### config.mk
export PLATFORM = ihp-sg13g2
export DESIGN_NAME = uart_tx_flat
export DESIGN_NICKNAME = d
export VERILOG_FILES = /design/src/rtl/uart_tx_if.sv /design/src/rtl/uart_tx.sv /design/src/flat_wrapper.sv
export SDC_FILE = /design/constraint.sdc
export NUM_CORES = 1
export LEC_CHECK = 0
export BUFFER_PORTS_ARGS = -buffer_cell sg13g2_buf_2
export CAP_MARGIN = 20
export CORE_AREA = 25 25 92 95
export DETAILED_ROUTE_END_ITERATION = 16
export DIE_AREA = 0 0 117 120
export GPL_ROUTABILITY_DRIVEN = 0
export PLACE_DENSITY = 0.79
export SYNTH_ARGS = -nofsm -noshare
export SYNTH_HDL_FRONTEND = slang
export SYNTH_SLANG_ARGS = --single-unit
### constraint.sdc
create_clock -name i_clk_tx -period 1 [get_ports i_clk_tx]
set_input_delay 0.2 -clock i_clk_tx [delete_from_list [all_inputs] [get_ports i_clk_tx]]
set_output_delay 0.2 -clock i_clk_tx [all_outputs]
set_load 0.01 [all_outputs]
### src/rtl/uart_tx_if.sv
// Byte handshake and serial-line bundle between a producer and the uart_tx block.
// The block drives the o_* signals and the producer drives the i_* signals.
interface uart_tx_if;
  logic [7:0] i_data;
  logic       i_valid;
  logic       o_ready;
  logic       o_txd;
  logic       o_busy;
  logic       o_done;

  modport master (output i_data, output i_valid,
                  input  o_ready, input o_txd, input o_busy, input o_done);
  modport slave  (input  i_data, input i_valid,
                  output o_ready, output o_txd, output o_busy, output o_done);
endinterface

### src/rtl/uart_tx.sv
// 8N1 UART transmitter: one byte in the shifter plus a one-entry holding buffer.
// Start bit drives the line 1 edge after accept; o_ready low only while the buffer is full.
module uart_tx #(
  parameter int CLKS_PER_BIT = 1
) (
  input  logic      i_clk_tx,
  input  logic      i_reset,
  uart_tx_if.slave  bus
);

  localparam int              DW       = $clog2(CLKS_PER_BIT + 1);
  localparam logic [DW-1:0]   DIV_LAST = DW'(CLKS_PER_BIT - 1);

  typedef enum logic [1:0] {IDLE, START, DATA, STOP} state_t;

  state_t          state_q, state_d;
  logic [DW-1:0]   div_q, div_d;
  logic [2:0]      bit_q, bit_d;
  logic [7:0]      sh_q, sh_d;
  logic [7:0]      buf_q, buf_d;
  logic            full_q, full_d;
  logic            txd_q, txd_d;
  logic            busy_q;
  logic            done_q, done_d;
  logic            accept;
  logic            div_end;

  assign accept  = bus.i_valid && !full_q;
  assign div_end = (div_q == DIV_LAST);

  assign bus.o_ready = !full_q;
  assign bus.o_txd   = txd_q;
  assign bus.o_busy  = busy_q;
  assign bus.o_done  = done_q;

  always_comb begin
    state_d = state_q;
    div_d   = div_q;
    bit_d   = bit_q;
    sh_d    = sh_q;
    buf_d   = buf_q;
    full_d  = full_q;
    done_d  = 1'b0;

    if (accept && state_q != IDLE) begin
      buf_d  = bus.i_data;
      full_d = 1'b1;
    end

    case (state_q)
      IDLE: begin
        if (accept) begin
          sh_d    = bus.i_data;
          div_d   = '0;
          state_d = START;
        end
      end
      START: begin
        if (div_end) begin
          div_d   = '0;
          bit_d   = 3'd0;
          state_d = DATA;
        end else begin
          div_d = div_q + DW'(1);
        end
      end
      DATA: begin
        if (div_end) begin
          div_d = '0;
          sh_d  = {1'b0, sh_q[7:1]};
          if (bit_q == 3'd7) begin
            bit_d   = 3'd0;
            state_d = STOP;
          end else begin
            bit_d = bit_q + 3'd1;
          end
        end else begin
          div_d = div_q + DW'(1);
        end
      end
      STOP: begin
        if (div_end) begin
          div_d  = '0;
          done_d = 1'b1;
          if (full_q) begin
            sh_d    = buf_q;
            full_d  = 1'b0;
            state_d = START;
          end else if (accept) begin
            // Byte arriving on the last stop cycle bypasses the buffer.
            sh_d    = bus.i_data;
            full_d  = 1'b0;
            state_d = START;
          end else begin
            state_d = IDLE;
          end
        end else begin
          div_d = div_q + DW'(1);
        end
      end
      default: state_d = IDLE;
    endcase

    case (state_d)
      START:   txd_d = 1'b0;
      DATA:    txd_d = sh_d[0];
      default: txd_d = 1'b1;
    endcase
  end

  always_ff @(posedge i_clk_tx or negedge i_reset) begin
    if (!i_reset) begin
      state_q <= IDLE;
      div_q   <= '0;
      bit_q   <= 3'd0;
      sh_q    <= 8'd0;
      buf_q   <= 8'd0;
      full_q  <= 1'b0;
      txd_q   <= 1'b1;
      busy_q  <= 1'b0;
      done_q  <= 1'b0;
    end else begin
      state_q <= state_d;
      div_q   <= div_d;
      bit_q   <= bit_d;
      sh_q    <= sh_d;
      buf_q   <= buf_d;
      full_q  <= full_d;
      txd_q   <= txd_d;
      busy_q  <= (state_d != IDLE);
      done_q  <= done_d;
    end
  end

endmodule
### src/flat_wrapper.sv
// flat-port wrapper written by rule: the top's interface ports become plain ports
module uart_tx_flat 
#(
  parameter int CLKS_PER_BIT = 1
)
  (i_clk_tx, i_reset, bus_i_data, bus_i_valid, bus_o_ready, bus_o_txd, bus_o_busy, bus_o_done);
  uart_tx_if bus_i ();
  input  logic i_clk_tx;
  input  logic i_reset;
  input wire logic [$bits(bus_i.i_data)-1:0] bus_i_data;
  input wire logic [$bits(bus_i.i_valid)-1:0] bus_i_valid;
  output wire logic [$bits(bus_i.o_ready)-1:0] bus_o_ready;
  output wire logic [$bits(bus_i.o_txd)-1:0] bus_o_txd;
  output wire logic [$bits(bus_i.o_busy)-1:0] bus_o_busy;
  output wire logic [$bits(bus_i.o_done)-1:0] bus_o_done;
  assign bus_i.i_data = bus_i_data;
  assign bus_i.i_valid = bus_i_valid;
  assign bus_o_ready = bus_i.o_ready;
  assign bus_o_txd = bus_i.o_txd;
  assign bus_o_busy = bus_i.o_busy;
  assign bus_o_done = bus_i.o_done;
  uart_tx #(.CLKS_PER_BIT(CLKS_PER_BIT)) u_core (.i_clk_tx(i_clk_tx), .i_reset(i_reset), .bus(bus_i));
endmodule
Word-level counts from Yosys, hierarchy flattened
Index checks and enable logic that the tools add are counted.
{"block": "op_classes", "add_sub_neg": 2, "multipliers": 0, "div": 0, "order_cmp": 0, "n_eq_ne": 10, "shifts": 0, "mux": 28, "n_bitwise": 0, "n_reduce_logical": 11}
{"operator": "two-way mux 8 bit", "n": 4}
{"operator": "case mux 8 bit (3 select lines)", "n": 1}
{"operator": "two-way mux 2 bit", "n": 6}
{"operator": "two-way mux 1 bit", "n": 10}
{"operator": "two-way mux 3 bit", "n": 3}
{"operator": "case mux 2 bit (4 select lines)", "n": 1}
{"operator": "equality test 2 bit (second input constant)", "n": 3}
{"operator": "inequality test 2 bit (second input constant)", "n": 3}
{"operator": "case mux 3 bit (2 select lines)", "n": 1}
{"operator": "AND reduction 3 bit", "n": 2}
{"operator": "nonzero test 2 bit", "n": 3}
{"operator": "equality test 2 x 1 -> 1 bit (second input constant)", "n": 2}
{"operator": "case mux 1 bit (2 select lines)", "n": 2}
{"operator": "adder 3 x 1 -> 3 bit (second input constant)", "n": 1}
{"operator": "equality test 3 bit (second input constant)", "n": 1}
{"operator": "nonzero test 3 bit", "n": 1}
{"operator": "OR reduction 3 bit", "n": 1}
{"operator": "logical AND 1 bit", "n": 2}
{"operator": "zero test 2 bit", "n": 1}
{"operator": "inequality test 2 x 1 -> 1 bit (second input constant)", "n": 1}
{"operator": "adder 1 bit (second input constant)", "n": 1}
{"operator": "zero test 1 bit", "n": 1}
{"block": "word_totals", "ff_bits": 26, "latch_bits": 0, "ramBits": 0, "rom_bits": 0, "inputBits": 11, "output_inout_bits": 4, "wordCells": 61, "mem_count": 0}

Logic depth before layout (Yosys ltp)
Gate-level depths: netlist of run 1.
{"block": "logic_depth", "ltp_word": 8, "mapped_depth": 6, "depth_no_buf": 4}

Worst setup path after synthesis of run 1
Ideal clock, no wire load.
{"block": "synth_path", "kind": "reg-to-reg", "from": "reg u_core.full_q", "to": "reg u_core.buf_q[7]", "setup_ns": 0.122, "t_arrival_ns": 0.687, "required_time_ns": 0.878, "setup_slack_ns": 0.191, "path_stages_with_launch": 4, "n_path_buf": 0, "synth_period_minus_slack_ns": 0.809, "cell_sequence": "dfrbpq_1 nand2b_1 nor2_2 mux2_1"}
{"block": "synth_via", "elab_chain_cells": 3}
{"item": "start, declared", "line": "uart_tx.sv:21", "source": "logic full_q, full_d;"}
{"item": "start signal, assigned", "line": "uart_tx.sv:128", "source": "full_q <= full_d;"}
{"item": "zero test 1 bit", "line": "uart_tx.sv:28", "source": "assign accept = bus.i_valid && !full_q;"}
{"item": "logical AND 1 bit", "line": "uart_tx.sv:28"}
{"item": "logical AND 1 bit", "line": "uart_tx.sv:45", "source": "if (accept && state_q != IDLE) begin"}
{"item": "end signal, assigned", "line": "uart_tx.sv:127", "source": "buf_q <= buf_d;"}
{"item": "end, declared", "line": "uart_tx.sv:20", "source": "logic [7:0] buf_q, buf_d;"}
No other way between the ends.
A chain may end at the register's enable or synchronous reset.

Worst setup path after layout of run 1
{"block": "layout_path", "from": "reg u_core.full_q", "to": "reg u_core.sh_q[4]"}
{"block": "layout_via", "elab_chain_cells": 6}
{"item": "zero test 1 bit", "line": "uart_tx.sv:28"}
{"item": "logical AND 1 bit", "line": "uart_tx.sv:28"}
{"item": "two-way mux 8 bit"}
{"item": "two-way mux 8 bit", "line": "uart_tx.sv:85", "source": "if (full_q) begin"}
{"item": "two-way mux 8 bit", "line": "uart_tx.sv:82", "source": "if (div_end) begin"}
{"item": "case mux 8 bit (3 select lines) *", "line": "uart_tx.sv:50", "source": "case (state_q)"}
{"item": "end signal, assigned", "line": "uart_tx.sv:116", "source": "sh_q <= 8'd0;"}
{"item": "end signal, assigned", "line": "uart_tx.sv:126", "source": "sh_q <= sh_d;"}
{"item": "end, declared", "line": "uart_tx.sv:19", "source": "logic [7:0] sh_q, sh_d;"}
Every way passes the cells marked *; elsewhere a longest branch is shown, timed or not. The select of a mux whose other input is x is not followed.

==> results of run 1 <==
-- worst max path at each step --
stage	start	endpoint	slack [ns]
after floorplan	u_core.full_q	u_core.buf_q[7]	0.19
after global placement	u_core.state_q[0]	u_core.sh_q[0]	0.07
after detailed placement	u_core.state_q[0]	u_core.sh_q[4]	0.05
after CTS	u_core.state_q[0]	u_core.sh_q[0]	0.04
after global routing	u_core.state_q[1]	u_core.sh_q[6]	0.01
final	u_core.full_q	u_core.sh_q[4]	0.07
-- kinds of logic after synthesis --
| kind of cell | count (synthesis) | share of synthesized area (%) |
|---|---|---|
| multiplexers | 8 | 6.112 |
| AO/OA/AOI/OAI | 41 | 16.49 |
| AND/OR/NAND/NOR | 48 | 17.11 |
| flip-flops | 25 | 51.57 |
| buffers and inverters | 20 | 8.710 |
-- cells in the final DEF (no fill, tap or decap), drive strengths merged --
cell	count
nor2b	1
buf	36
nand2b	10
and2	2
inv	16
nor2	6
nand2	17
o21ai	16
a21o	1
a22oi	9
dfrbpq	25
nor3	2
mux2	8
a21oi	15
nand3	10
-- registers in the layout, summed over array words and instances, names as in the netlist --
name	count
u_core.sh_q	8
u_core.bus.o_done	1
u_core.buf_q	8
u_core.bus.o_busy	1
u_core.bit_q	3
u_core.full_q	1
u_core.bus.o_txd	1
u_core.state_q	2
-- layer usage --
| metal | share of wire (%) | global-route usage (%) | routed length, µm |
|---|---|---|---|
| Metal2 | 55 | 12.39 | 2334 |
| Metal3 | 41 | 6.510 | 1730 |
| Metal4 | 4.7 | 0 | 200 |
| Metal5 | 0 | 0 | 0 |
-- cell type report --
type                    count  area, µm²  area share, %
clock buffers               5      45.36          1.741
multi-input cells          97      948.9          36.42
flip-flops and latches     25       1227          47.08
repair buffers             31      293.9          11.28
inverters                  13      74.39          2.855
clock inverters             3      16.33         0.6267
-- power breakdown --
| part | total, mW | internal (mW) | switching [mW] |
|---|---|---|---|
| Sequential | 2.23 | 2.03 | 0.196 |
| Clock | 0.315 | 0.109 | 0.206 |
| Combinational | 1.43 | 0.628 | 0.802 |
-- critical path, cell delays in order, from the launching register on --
cell      delay, ns
dfrbpq_1       0.23
buf_4          0.13
buf_1          0.10
nand2_1        0.06
a22oi_1        0.12
o21ai_1        0.08
a21oi_1        0.08
-- metrics by stage --
stage,util (%),hold WS (ns)
6_report,57.81,0.1800
5_1_grt,57.81,0.1392
4_1_cts,57.49,0.1709
3_5_place_dp,56.12,0.2836
3_3_place_gp,56.12,0.2750
2_1_floorplan,-,0.2658
==> key figures, run 1 <==
Floorplanning
  • Initial Util: 52.70%
  • Chip width: 117 µm
  • Row count: 18
  • Taps Inserted: 0
  • Die height: 120 µm
  • Core area: 4507 µm²
  • Io pins: 15
  • DIE AREA: 14040 µm²

Global route
  • Pin count of the biggest net entering global routing: 9
  • Initial antenna violation count: 0
  • Grt ovf: 0
  • First-pass GRT wire length: 6991 µm
  • GRT Util Overall: 4.524%
  • Vias in the first global route: 1110

Drt
  • Drt drc: 0
  • DRT iter0 DRCs: 123
  • Antenna Nets Post-Route: 0
  • DR pass1 iterations: 4
  • WL final: 4265 µm
  • Via count: 1091
  • WL per Instance: 24.51 µm
  • Post-DR vias/cell: 6.270

Yosys
  • Top-area cell type share of the netlist area: 51.57%
  • Netlist cell types: 20
  • Cells after Synth: 142
  • Netlist Area Pre-Place: 2375 µm²
  • Sequential fraction of the synthesis area: 51.57%
  • #FFs+latches synth: 25
  • Top FF cell, synth: dfrbpq_1
  • Synth warn: 1
  • Top cells by count, synth: 25 x dfrbpq_1, 17 x nand2_1, 16 x o21ai_1
  • Syn Area/Cell: 16.73 µm²
  • Ranking of synthesized cells by area: dfrbpq_1 52%, mux2_1 6.1%, o21ai_1 6.1%, a21oi_1 5.7%, nand2_1 5.2%
  • Most common cell in the netlist: dfrbpq_1
  • Cell taking the most area after synthesis: dfrbpq_1
  • Syn Nets: 153

Critical path
  • FF-to-FF path depth: 6
  • Worst r2r src: u_core.full_q
  • Critical Path AT: 1.02 ns
  • Critical Path Source Type: register
  • CP endpoint kind: register
  • Critical Path Fanout Max: 7
  • Reg-to-reg slack, setup: 0.07 ns
  • Crit Path Class: reg -> reg
  • Critical Path RT: 1.09 ns
  • Reg2reg end: u_core.sh_q[4]

Clocking
  • CTS Buf Count: 5
  • CTS tree: built
  • Cts repair resizes: 0
  • CTS Root Cell: buf_2
  • Clock sink count: 25
  • Clock transition at path regs: 0.08 ns
  • Post-CTS setup buffer count: 0
  • Cts hold-fix bufs: 0
  • Max Root-Sink Buffers: 2
  • Clock Latency Late Sink: 0.21 ns
  • H-tree depth: 2

Hold path
  • Worst hold path class: in -> reg
  • Hold Path Stages: 2
  • Hold Startpoint: bus_i_data[3]
  • Hold EP: u_core.buf_q[3]

Pwr
  • Pwr/cell area: 1524 nW/µm²
  • Power, Total: 3.971 mW
  • VDD IR max: 0.01842 V
  • Leakage: 131.9 nW

Run status
  • Status: finished, final reports clean

Placement
  • DP HPWL: 3272 µm
  • Cells after DPL: 166
  • PortBufs: 14
  • Setup slack after placement: 0.04867 ns
  • DP Area: 2529 µm²

STA
  • Final hold vios: 0
  • Unrepaired setup endpoints after global routing: false
  • Endpoints failing setup: 0
  • Minimum clock period: 0.9269 ns
  • Pins Over Slew Limit: 0
  • Fin Setup TNS: 0 ns
  • Slew @ Worst Pin: 0.2450 ns
  • Setup WS post-layout: 0.07308 ns
  • Max-fanout violation count: 0
  • Tcrit/Tclk final: 92.69%
  • Max transition margin: 90.23%
  • FMAX: 1079 MHz
  • Fin Clk Skew: 0.01104 ns

Layout
  • Layout cell share with drive strength beyond 1: 18.97%
  • Diodes inserted: 0
  • Fin area: 2605 µm²
  • Nets@finish: 184
  • Fill count: 249
  • Area growth, synth to finish: 9.702%
  • Post-route insts no fill: 174

Flow run
  • Maxcap violations: 0
Note: power is estimated with default switching activity, not from simulation.
==> run 2, diff against run 1 <==
--- a/config.mk
+++ b/config.mk
@@ -12,6 +12,7 @@
 export DIE_AREA = 0 0 117 120
 export GPL_ROUTABILITY_DRIVEN = 0
 export PLACE_DENSITY = 0.79
+export SETUP_SLACK_MARGIN = 0.1
 export SYNTH_ARGS = -nofsm -noshare
 export SYNTH_HDL_FRONTEND = slang
 export SYNTH_SLANG_ARGS = --single-unit
==> key figures, run 2 (synthesized netlist as in run 1, its figures left out) <==
STA
  • Max-fanout violation count: 0
  • Slew @ Worst Pin: 0.2393 ns
  • Fin Clk Skew: 0.009069 ns
  • Setup WS post-layout: 0.1422 ns
  • Fin Setup TNS: 0 ns
  • Max transition margin: 90.45%
  • Pins Over Slew Limit: 0
  • FMAX: 1166 MHz
  • Final hold vios: 0
  • Unrepaired setup endpoints after global routing: true
  • Endpoints failing setup: 0
  • Minimum clock period: 0.8578 ns
  • Smallest hold slack: 0.1803 ns
  • Tcrit/Tclk final: 85.78%

Placement
  • Setup slack after placement: 0.04867 ns
  • DP Area: 2529 µm²
  • DP HPWL: 3272 µm
  • PortBufs: 14
  • Cells after DPL: 166

Clocking
  • Clock Latency Late Sink: 0.21 ns
  • Clock sink count: 25
  • CTS Root Cell: buf_2
  • Cts hold-fix bufs: 0
  • CTS tree: built
  • Clock transition at path regs: 0.07 ns
  • Max Root-Sink Buffers: 2
  • CTS Buf Count: 5
  • H-tree depth: 2

Pwr
  • Logic pwr share: 38.4%
  • Leakage: 125.0 nW
  • Power, Total: 4.115 mW
  • VDD IR max: 0.01936 V
  • Pwr/cell area: 1513 nW/µm²
  • Sequential power share: 54.0%
  • Switching power: 1.248 mW
  • Clock power share: 7.6%
  • Design internal power: 2.867 mW
  • Switch share: 30.32%

Critical path
  • Reg-to-reg slack, setup: 0.14 ns
  • Critical Path AT: 0.96 ns
  • Reg2reg end: u_core.sh_q[2]
  • Critical Path Fanout Max: 6
  • Critical-path cell list: and2_2, buf_1, a22oi_1, o21ai_1, a21oi_1
  • Levels on crit path: 5
  • Slowest CP cell: dfrbpq_2
  • CP endpoint kind: register
  • Crit path to: u_core.sh_q[2]
  • Critical Path Source Type: register
  • CP peak stage delay: 0.22 ns
  • Critical Path RT: 1.10 ns
  • Crit Path Class: reg -> reg
  • Crit path max-delay family: compound AO/OA/AOI/OAI gates
  • Worst r2r src: u_core.state_q[1]
  • Worst setup startpoint: u_core.state_q[1]
  • FF-to-FF path depth: 5
  • Buf/Inv on CP: 1

Flow run
  • Maxcap violations: 0

Layout
  • Fill count: 249
  • Nets@finish: 197
  • Diodes inserted: 0
  • Largest regs: u_core.buf_q (8), u_core.sh_q (8), u_core.bit_q (3)
  • Post-layout util: 60.35%
  • Fin area: 2720 µm²
  • Layout cell share with drive strength beyond 1: 19.25%
  • Area growth, synth to finish: 14.52%
  • Commonest non-fill, non-tap cell in the layout: buf_1
  • Post-route insts no fill: 187
  • Most frequent cells in the layout: 24 x buf_1, 22 x dfrbpq_1, 21 x buf_2, 16 x nand2_1, 16 x o21ai_1

Drt
  • WL per Instance: 23.77 µm
  • Via count: 1129
  • DRT iter0 DRCs: 100
  • DR pass1 iterations: 4
  • Post-DR vias/cell: 6.037
  • WL final: 4445 µm
  • Drt drc: 0
  • Antenna Nets Post-Route: 0

Floorplanning
  • Core area: 4507 µm²
  • Taps Inserted: 0
  • Die height: 120 µm
  • Initial Util: 52.70%
  • Io pins: 15
  • DIE AREA: 14040 µm²
  • Row count: 18
  • Chip width: 117 µm

Global route
  • Vias in the first global route: 1101
  • Initial antenna violation count: 0
  • GRT Util Overall: 4.539%
  • Pin count of the biggest net entering global routing: 9
  • First-pass GRT wire length: 7005 µm
  • Grt ovf: 0

Hold path
  • Worst hold path class: in -> reg

Run status
  • Status: finished, final reports clean
run 2: final cells by class:
class	count	area, µm²	area share (%)
Sequential cell	25	1230	45.23
Clock inverter	3	16.33	0.6004
Clock buffer	5	45.36	1.668
Timing Repair Buffer	44	404.6	14.88
Inverter	13	74.39	2.735
Multi-Input combinational cell	97	948.9	34.89
run 2: worst register-to-register path, delay by kind of cell, from the launching register on:
| kind | cells | stage delay (ns) |
|---|---|---|
| and+or+nand+nor | 1 | 0.15 |
| buffers and inverters | 1 | 0.08 |
| AOI/OAI and AO/OA | 3 | 0.29 |
| DFF | 1 | 0.22 |
run 2: worst min path at each step:
stage	startpoint	end	cells past startpoint
after global placement	u_core.sh_q[5]	u_core.sh_q[5]	2
after detailed placement	u_core.sh_q[5]	u_core.sh_q[5]	2
after floorplan	u_core.sh_q[2]	u_core.sh_q[2]	2
final	bus_i_data[3]	u_core.buf_q[3]	2
after CTS	bus_i_data[3]	u_core.buf_q[3]	2
after global routing	bus_i_data[2]	u_core.buf_q[2]	2
run 2: power by group through the flow:
stage	logic, mW	registers (mW)	clock network [mW]
final	1.58	2.22	0.313
after global routing	1.75	2.25	0.368
after CTS	1.43	2.23	0.324
after detailed placement	1.39	2.25	0
after global placement	1.32	2.23	0
after floorplan	1.13	2.19	0
run 2: what timing repair did:
action / CTS / global route
gates resized for setup: 7 / 3
pin swaps: 0 / 10
setup buffers: 0 / 13
endpoints found under the setup margin: 11 / 12
gates cloned: 0 / 0
run 2: routing by layer:
metal,part of all wire [%],vias up,track usage [%],routed length [µm]
Metal5,0,-,0,0
Metal4,1.5,0,0,66
Metal3,40,16,6.485,1759
Metal2,59,525,12.49,2619
Metal1,-,588,-,-
==> run 3, diff against run 2 <==
--- a/config.mk
+++ b/config.mk
@@ -7,11 +7,11 @@
 export LEC_CHECK = 0
 export BUFFER_PORTS_ARGS = -buffer_cell sg13g2_buf_2
 export CAP_MARGIN = 20
-export CORE_AREA = 25 25 92 95
+export CORE_AREA = 25 25 91 94
 export DETAILED_ROUTE_END_ITERATION = 16
-export DIE_AREA = 0 0 117 120
+export DIE_AREA = 0 0 116 119
 export GPL_ROUTABILITY_DRIVEN = 0
-export PLACE_DENSITY = 0.79
+export PLACE_DENSITY = 0.81
 export SETUP_SLACK_MARGIN = 0.1
 export SYNTH_ARGS = -nofsm -noshare
 export SYNTH_HDL_FRONTEND = slang
==> key figures, run 3 (synthesized netlist as in run 1, its figures left out) <==
Drt
  • WL final: 4456 µm
  • Drt drc: 0
  • Wire length on Metal2: 2369 µm
  • DRT iter0 DRCs: 95
  • Metal4 WL: 219 µm
  • Post-DR vias/cell: 6.115
  • Metal3 WL post-DR: 1867 µm
  • Antenna Nets Post-Route: 0
  • WL per Instance: 24.35 µm
  • Via count: 1119
  • DR pass1 iterations: 4

STA
  • Fin Clk Skew: 0.01166 ns
  • Tcrit/Tclk final: 86.96%
  • Pins Over Slew Limit: 0
  • Final hold vios: 0
  • FMAX: 1150 MHz
  • Minimum clock period: 0.8696 ns
  • Max-fanout violation count: 0
  • Fin Setup TNS: 0 ns
  • Endpoints failing setup: 0
  • Max transition margin: 92.28%
  • Slew @ Worst Pin: 0.1935 ns
  • Unrepaired setup endpoints after global routing: true

Pwr
  • VDD IR max: 0.008533 V
  • Sequential power share: 54.8%
  • Clock power share: 8.0%
  • Leakage: 109.3 nW
  • Design internal power: 2.819 mW
  • Power, Total: 4.066 mW
  • Logic pwr share: 37.2%
  • Switch share: 30.67%
  • Pwr/cell area: 1509 nW/µm²
  • Switching power: 1.247 mW

Floorplanning
  • DIE AREA: 13800 µm²
  • Row count: 17
  • Taps Inserted: 0
  • Initial Util: 56.62%
  • Die height: 119 µm
  • Core area: 4195 µm²
  • Chip width: 116 µm
  • Io pins: 15

Layout
  • Nets@finish: 193
  • Most frequent cells in the layout: 23 x buf_2, 22 x dfrbpq_1, 18 x buf_1, 16 x nand2_1, 16 x o21ai_1
  • Post-route insts no fill: 183
  • Diodes inserted: 0
  • Fill count: 221
  • Layout cell share with drive strength beyond 1: 20.77%
  • Commonest non-fill, non-tap cell in the layout: buf_2
  • Largest regs: u_core.buf_q (8), u_core.sh_q (8), u_core.bit_q (3)
  • Area growth, synth to finish: 13.45%

Clocking
  • CTS Root Cell: buf_2
  • Cts hold-fix bufs: 0
  • Clock Latency Late Sink: 0.21 ns
  • Clock sink count: 25
  • Max Root-Sink Buffers: 2
  • CTS Buf Count: 5
  • Clock transition at path regs: 0.08 ns
  • CTS tree: built
  • H-tree depth: 2

Flow run
  • Maxcap violations: 0

Global route
  • GRT Util Overall: 4.474%
  • Grt ovf: 0
  • First-pass GRT wire length: 6868 µm
  • Initial antenna violation count: 0
  • Vias in the first global route: 1048
  • Pin count of the biggest net entering global routing: 9

Critical path
  • Critical Path Fanout Max: 5
  • CP endpoint kind: register
  • Critical Path RT: 1.10 ns
  • Crit Path Class: reg -> reg
  • Critical Path Source Type: register
  • Critical Path AT: 0.97 ns

Placement
  • Cells after DPL: 165
  • DP HPWL: 3230 µm
  • PortBufs: 14

Hold path
  • Worst hold path class: in -> reg

Run status
  • Status: finished, final reports clean
-- run 3: changes by cell type in the layout (fill, tap and decap cells not counted) --
cell   delta
buf_1     -6
buf_2     +2
-- run 3: final cells by class --
| cell class | count | area [µm²] | share of cell area [%] |
|---|---|---|---|
| clock buffer | 5 | 45.36 | 1.684 |
| clock inverter | 3 | 16.33 | 0.6061 |
| inverter | 13 | 74.39 | 2.761 |
| multi-input combinational | 97 | 948.9 | 35.22 |
| sequential | 25 | 1230 | 45.66 |
| timing repair buffer | 40 | 379.2 | 14.07 |
-- run 3: through the flow --
| stage | utilization (%) | instance area, µm² | hold WS (ns) | worst slack (ns) |
|---|---|---|---|---|
| floorplan | - | 2375 | 0.2658 | 0.1909 |
| global route | 64.23 | 2694 | 0.1458 | 0.08111 |
| CTS | 62.28 | 2613 | 0.1723 | 0.1118 |
| detailed placement | 60.16 | 2524 | 0.2818 | 0.01638 |
| global placement | 60.16 | 2524 | 0.2768 | 0.04488 |
| finish | 64.23 | 2694 | 0.1809 | 0.1304 |
-- run 3: power by group through the flow --
stage	clock network [mW]	registers (mW)	logic (mW)
floorplan	0	2.19	1.13
global placement	0	2.23	1.31
detailed placement	0	2.24	1.38
CTS	0.334	2.22	1.42
global route	0.380	2.25	1.68
finish	0.327	2.23	1.51
-- run 3: what timing repair did --
item / in CTS / in global routing
setup endpoints to repair: 16 / 17
setup buffers: 2 / 8
resized for setup: 5 / 4
pin swaps: 1 / 9
-- run 3: critical path, stage by stage, from the launching register on --
cell and delay [ns]:
dfrbpq_2 0.23, and2_2 0.14, buf_2 0.10, a22oi_1 0.09, o21ai_1 0.12, a21oi_1 0.08
-- run 3: worst paths after layout --
path                                   start         endpoint  slack (ns)  cells after the start
max                        u_core.state_q[0]   u_core.sh_q[6]        0.13                      5
min                            bus_i_data[5]  u_core.buf_q[5]        0.18                      2
max reg2reg                u_core.state_q[0]   u_core.sh_q[6]        0.13                      5
min reg2reg                   u_core.sh_q[2]   u_core.sh_q[2]        0.30                      2
max in group asynchronous            i_reset  u_core.buf_q[1]        0.56                      2
min in group asynchronous            i_reset   u_core.sh_q[5]        0.22                      1
-- run 3: layer usage --
layer / share of wire, % / global-route usage, % / up-vias
Metal1: - / - / 583
Metal2: 53 / 12.30 / 493
Metal3: 42 / 6.377 / 43
Metal4: 4.9 / 0 / 0
Metal5: 0 / 0 / -
